$ cat src/rtl/rv_pkg.sv
// Shared RV32I core types and sizes.
package rv_pkg;

    localparam int unsigned XLEN       = 32;
    localparam int unsigned REG_ADDR_W = 5;
    localparam int unsigned NUM_REGS   = 32;

    typedef logic [XLEN-1:0]       word_t;
    typedef logic [REG_ADDR_W-1:0] reg_idx_t;

endpackage : rv_pkg

$ cat src/rtl/rv_regfile.sv
// RV32I integer register file: two combinational read ports, one synchronous
// write port, x0 hardwired to zero with no backing storage.
module rv_regfile
    import rv_pkg::*;
#(
    parameter int unsigned DATA_W = XLEN,
    parameter int unsigned ADDR_W = REG_ADDR_W
) (
    input  logic              clk,
    input  logic              rst,
    input  logic              wen,
    input  logic [ADDR_W-1:0] regA_sel,
    input  logic [ADDR_W-1:0] regB_sel,
    input  logic [ADDR_W-1:0] regW_sel,
    input  logic [DATA_W-1:0] regW_i,
    output logic [DATA_W-1:0] regA_o,
    output logic [DATA_W-1:0] regB_o
);

    localparam int unsigned NUM_R = 1 << ADDR_W;

    // x1..x(NUM_R-1); index 0 is decoded away on both read and write.
    logic [DATA_W-1:0] regs_q [1:NUM_R-1] = '{default: '0};
    logic [DATA_W-1:0] regs_d [1:NUM_R-1];

    // Next-state: a single enabled write lands in its register; writes to x0 match nothing.
    always_comb begin
        regs_d = regs_q;
        for (int unsigned i = 1; i < NUM_R; i++) begin
            if (wen && (regW_sel == ADDR_W'(i))) begin
                regs_d[i] = regW_i;
            end
        end
    end

    // Storage update; reset wins over a same-cycle write.
    always_ff @(posedge clk) begin
        if (rst) begin
            for (int unsigned i = 1; i < NUM_R; i++) begin
                regs_q[i] <= '0;
            end
        end else begin
            regs_q <= regs_d;
        end
    end

    // Read port A: zero-latency mux, index 0 reads zero; no write bypass.
    always_comb begin
        regA_o = '0;
        for (int unsigned i = 1; i < NUM_R; i++) begin
            if (regA_sel == ADDR_W'(i)) begin
                regA_o = regs_q[i];
            end
        end
    end

    // Read port B: identical to port A.
    always_comb begin
        regB_o = '0;
        for (int unsigned i = 1; i < NUM_R; i++) begin
            if (regB_sel == ADDR_W'(i)) begin
                regB_o = regs_q[i];
            end
        end
    end

endmodule : rv_regfile

$ cat config.mk
export PLATFORM = ihp-sg13g2
export DESIGN_NAME = rv_regfile
export DESIGN_NICKNAME = d
export VERILOG_FILES = /design/src/rtl/rv_pkg.sv /design/src/rtl/rv_regfile.sv
export SDC_FILE = /design/constraint.sdc
export NUM_CORES = 2
export LEC_CHECK = 0
export ABC_AREA = 1
export BUFFER_PORTS_ARGS = -buffer_cell sg13g2_buf_2
export CORE_MARGIN = 25
export CORE_UTILIZATION = 45
export DETAILED_ROUTE_END_ITERATION = 12
export GPL_ROUTABILITY_DRIVEN = 0
export GPL_TIMING_DRIVEN = 0
export PLACE_DENSITY_LB_ADDON = 0.12
export REMOVE_ABC_BUFFERS = 1
export SKIP_CTS_REPAIR_TIMING = 1
export SLEW_MARGIN = 5
export SYNTH_ARGS = -nofsm -noshare
export SYNTH_HDL_FRONTEND = slang
export SYNTH_SLANG_ARGS = --single-unit
export TNS_END_PERCENT = 30
$ cat constraint.sdc
create_clock -name clk -period 2.9 [get_ports clk]
set_clock_uncertainty 0.05 [all_clocks]
set_input_delay 0.29 -clock clk [delete_from_list [all_inputs] [get_ports clk]]
set_output_delay 0.29 -clock clk [all_outputs]
set_load 0.02 [all_outputs]
# After elaboration in Yosys (flattened, before gate mapping)
# Cells that the tools add are included.
# totals
reg_bits,992
in_bits,50
out_inout_bits,64
word_cells,217
# classes
eq_ne,93
mux,62
n_reduce_logical,31
# ops
op,count
two-way mux 32 bit,62
== test 5 bit (second input constant),48
== test 5 x 4 -> 1 bit (second input constant),24
== test 5 x 3 -> 1 bit (second input constant),12
logical AND 1 bit,31
== test 5 x 2 -> 1 bit (second input constant),6
== test 5 x 1 -> 1 bit (second input constant),3

# Longest topological paths before layout
# logic_depth
depth_word,32
depth_mapped,14
mapped_depth_nobuf,10

# Least setup slack after synthesis
# No wires, ideal clock.
# synth_path
path_kind,input port to output port
startpoint,in regA_sel[4]
endpoint,out regA_o[11]
arrival_ps,1141
t_required_ps,2560
path_slack_ps,1419
path_stages,13
path_buffers,5
cell_sequence,buf_8 inv_4 buf_16 nor3_2 buf_8 buf_16 buf_16 nand3_1 nand2_1 nor2_1 nand2_2 nor2_2 nand2_1
# synth_between
elab_chain_len,32
elab_cells_between_ends,62
cone_classes,eq/ne: 31; mux: 31
# synth_lines
item,line,source
start: declaration,rv_regfile.sv:12,"input logic [ADDR_W-1:0] regA_sel,"
== test 5 x 1 -> 1 bit,rv_regfile.sv:51,if (regA_sel == ADDR_W'(i)) begin
two-way mux 32 bit (30 in a row),rv_regfile.sv:51,
two-way mux 32 bit *,rv_regfile.sv:51,
end: declaration,rv_regfile.sv:16,"output logic [DATA_W-1:0] regA_o,"
# Mark *: on every way between the ends. The rest lies on a longest branch, timed or not.

# Final worst setup path
# layout_path
startpoint,in regB_sel[1]
endpoint,out regB_o[19]
# layout_between
elab_chain_len,32
elab_cells_between_ends,62
cone_classes,eq/ne: 31; mux: 31
# layout_lines
item,line,source
start: declaration,rv_regfile.sv:13,"input logic [ADDR_W-1:0] regB_sel,"
== test 5 x 1 -> 1 bit,rv_regfile.sv:61,if (regB_sel == ADDR_W'(i)) begin
two-way mux 32 bit (30 in a row),rv_regfile.sv:61,
two-way mux 32 bit *,rv_regfile.sv:61,
end: declaration,rv_regfile.sv:17,output logic [DATA_W-1:0] regB_o
# Marks and branches as above.

==> results.yml <==
global_route:
  use_metal3: 0.309
  grt_use_metal2: 0.416
  grt_pass1_wl_um: 653000
  grt_max_degree: 17
  grt_remaining_overflow: 0
  top_usage_layer: "Metal2"
  antenna_found_initial: 8
  use_metal4: 0.0479
  first_global_vias: 65700
  grt_use_total: 0.191
synthesis:
  ys_ff_latch: 992
  synth.distinct_cells: 26
  synth.top_cell.area_share: 0.402
  yosys.area.top_type: "dfrbpq_1"
  ys.warnings.count: 1
  synthTopCellsByArea: "dfrbpq_1 (40%), nand3_1 (11%), nand2_1 (8.3%)"
  avgSynthCellArea_um2: 13.5
  synthCells: 8943
  syn_area_um2: 121000
  ys_seq_area_frac: 0.402
setup_path:
  cp.arrival_ns: 2.51
  crit_path_max_incr_delay_ns: 0.40
  r2r_start: "regs_q[481]"
  cp.required_ns: 2.56
  critPathSlowestCell: "buf_1"
  cp-endpoint: "regB_o[19]"
  worstPathCellList: "buf_2, nand2_2, nor2_2, buf_1, buf_2, buf_1, nand3_1, nand2_1, nor2_1, nand2_2, nor2_2, nand2_1, buf_2"
  crit_path_end_kind: "output port"
  crit_type: "in2out"
  r2r_cells: 2
  r2r_setup_slack_ns: 2.31
  regToRegEndpoint: "regs_q[481]"
  cp_max_fo: 8
  crit_path_start_kind: "primary input"
  path_common_cell: "buf_2"
  crit_start: "regB_sel[1]"
cells_and_area:
  fillers: 16400
  drive_gt1_frac: 0.0732
  register_area_um2: 48600
  stdcell_area_um2: 133000
  fin_util: 0.500
  final_nets: 10700
  multi_input_area_um2: 51900
  syn_to_final_growth_pct: 10.1
  largest_registers: "regs_q: 992 flops"
  largest-register: "regs_q"
  largest_register_ffs: 992
floorplanning:
  initial_core_util: 0.454
  fp.dieW_um: 569
  fp.coreArea_um2: 266000
  die_h_um: 569
  rows: 136
  die_area_um2: 323000
  nWellTaps: 0
  ios: 114
clocking:
  clk_pin_slew_ns: 0.02
  clk-insertion-delay-late_ns: 0.44
  htreeDepth: 5
  cts_tree: "done"
  root_buffer: "buf_16"
  cts_sinks: 992
  cts.path.max_buffers: 4
  cts_buffers: 173
sta:
  worst_pin_slew_ns: 0.687
  drv_slew: 0
  relSlewSlack: 0.726
  maxClockFrequency_mhz: 350
  finalCriticalPeriod_ns: 2.85
  drv_fanout: 2
  layout_worst_path_cycle_share: 0.984
  finalHoldViolations: 0
  setup_violations: 0
detailed_routing:
  metal4_length_um: 74400
  dr_wl_metal3_um: 217000
  drt-initial-drc-count: 9725
  postRouteAntennaNets: 0
  firstDrtPassIters: 5
  wl_per_cell_um: 46.3
  wl_um: 493000
  vias: 74500
  vias_per_cell: 7.00
  wl_metal2_um: 194000
  drcViolationCount: 0
power_and_ir_drop:
  peakVddDrop_mv: 14.3
  pwr_density_cell_nw_per_um2: 262
  power_leakage_nw: 8830
placement:
  io_buffers: 113
  place_area_um2: 124000
  dp_hpwl_um: 377000
status:
  status: "finished with violations"
  violations: "max-fanout violations"
worst_hold_path:
  hold_class: "in2reg"
job:
  drv_cap: 0
cells by family (layout without fill, tap and decap cells):
| kind of cell | Yosys count | in the layout | share of synthesized area |
|---|---|---|---|
| and+or+nand+nor | 4011 | 4011 | 0.280 |
| AOI/OAI and AO/OA | 1993 | 1993 | 0.149 |
| buffers and inverters | 1946 | 2646 | 0.169 |
| DFF | 992 | 992 | 0.402 |
| other | 1 | 1002 | 0.0000600 |
worst min path at each step:
stage	from	to	slack, ns	cells past startpoint
final	regW_i[4]	regs_q[36]	0.1	3
after global placement	regs_q[436]	regs_q[436]	0.24	2
after floorplan	regs_q[433]	regs_q[433]	0.23	2
after CTS	regW_i[13]	regs_q[909]	-0.08	3
after global routing	regW_i[4]	regs_q[36]	0.0003	3
after detailed placement	regs_q[262]	regs_q[262]	0.24	2
cells in the mapped netlist, drive strengths merged:
cell / n
nand2b: 3
nand3: 1480
a21oi: 992
nand2: 1549
o21ai: 1001
inv: 1019
tiehi: 1
buf: 927
nor2b: 25
nand4: 241
dfrbpq: 992
nor3: 7
and2: 1
nor2: 705
placed cells by master, fill, tap and decap left out:
cell type / count
buf_2: 209
buf_4: 38
nand2b_2: 2
o21ai_1: 1001
nor3_2: 6
a21oi_1: 992
nor2_1: 588
buf_1: 1170
inv_2: 9
nand2b_1: 1
inv_1: 1001
nand3_1: 1480
tiehi: 992
antennanp: 10
nand4_1: 241
nand2_1: 1371
nor2b_2: 2
nor2b_1: 23
inv_4: 8
nor2_2: 117
and2_1: 1
dlygate4sd3_1: 2
nand2_2: 178
buf_8: 31
nor3_1: 1
inv_8: 1
dfrbpq_1: 992
buf_16: 177
worst max-delay path: cells and delay by family:
family | cells | cell delay (ns)
buffers and inverters | 5 | 1.34
AND/OR/NAND/NOR | 8 | 0.87
per-layer routing:
layer / vias up / part of all wire
Metal1: 32500 / -
Metal2: 35200 / 0.39
Metal3: 6304 / 0.44
Metal4: 450 / 0.15
Metal5: - / 0.016
cell type report:
| cell class | count | area share |
|---|---|---|
| antenna | 10 | 0.000409 |
| clock buffer | 177 | 0.0603 |
| inverter | 1019 | 0.0422 |
| multi-input combinational | 6004 | 0.390 |
| sequential | 992 | 0.365 |
| tie | 992 | 0.0541 |
| timing repair buffer | 1450 | 0.0879 |
report_power, final:
part / switching [mW] / internal (mW)
registers: 0.0874 / 18.8
logic: 1.88 / 0.410
clock network: 4.88 / 8.89
total: 6.85 / 28.1
through the flow:
stage / worst slack, ns / hold slack (ns) / instances / total power [mW] / setup TNS [ns]
5_1_grt: -0.00614 / 0.000290 / 10600 / 35.4 / -0.0109
3_3_place_gp: -12.86 / 0.238 / 9120 / 21.9 / -7120.89
2_1_floorplan: -2.54 / 0.227 / 9007 / 20.4 / -2553.71
3_5_place_dp: -2.73 / 0.239 / 10400 / 21.1 / -117.65
6_report: 0.0454 / 0.0956 / 10600 / 34.9 / 0
4_1_cts: -2.75 / -0.0850 / 10600 / 34.5 / -118.51
Note: power is estimated with default switching activity, not from simulation.
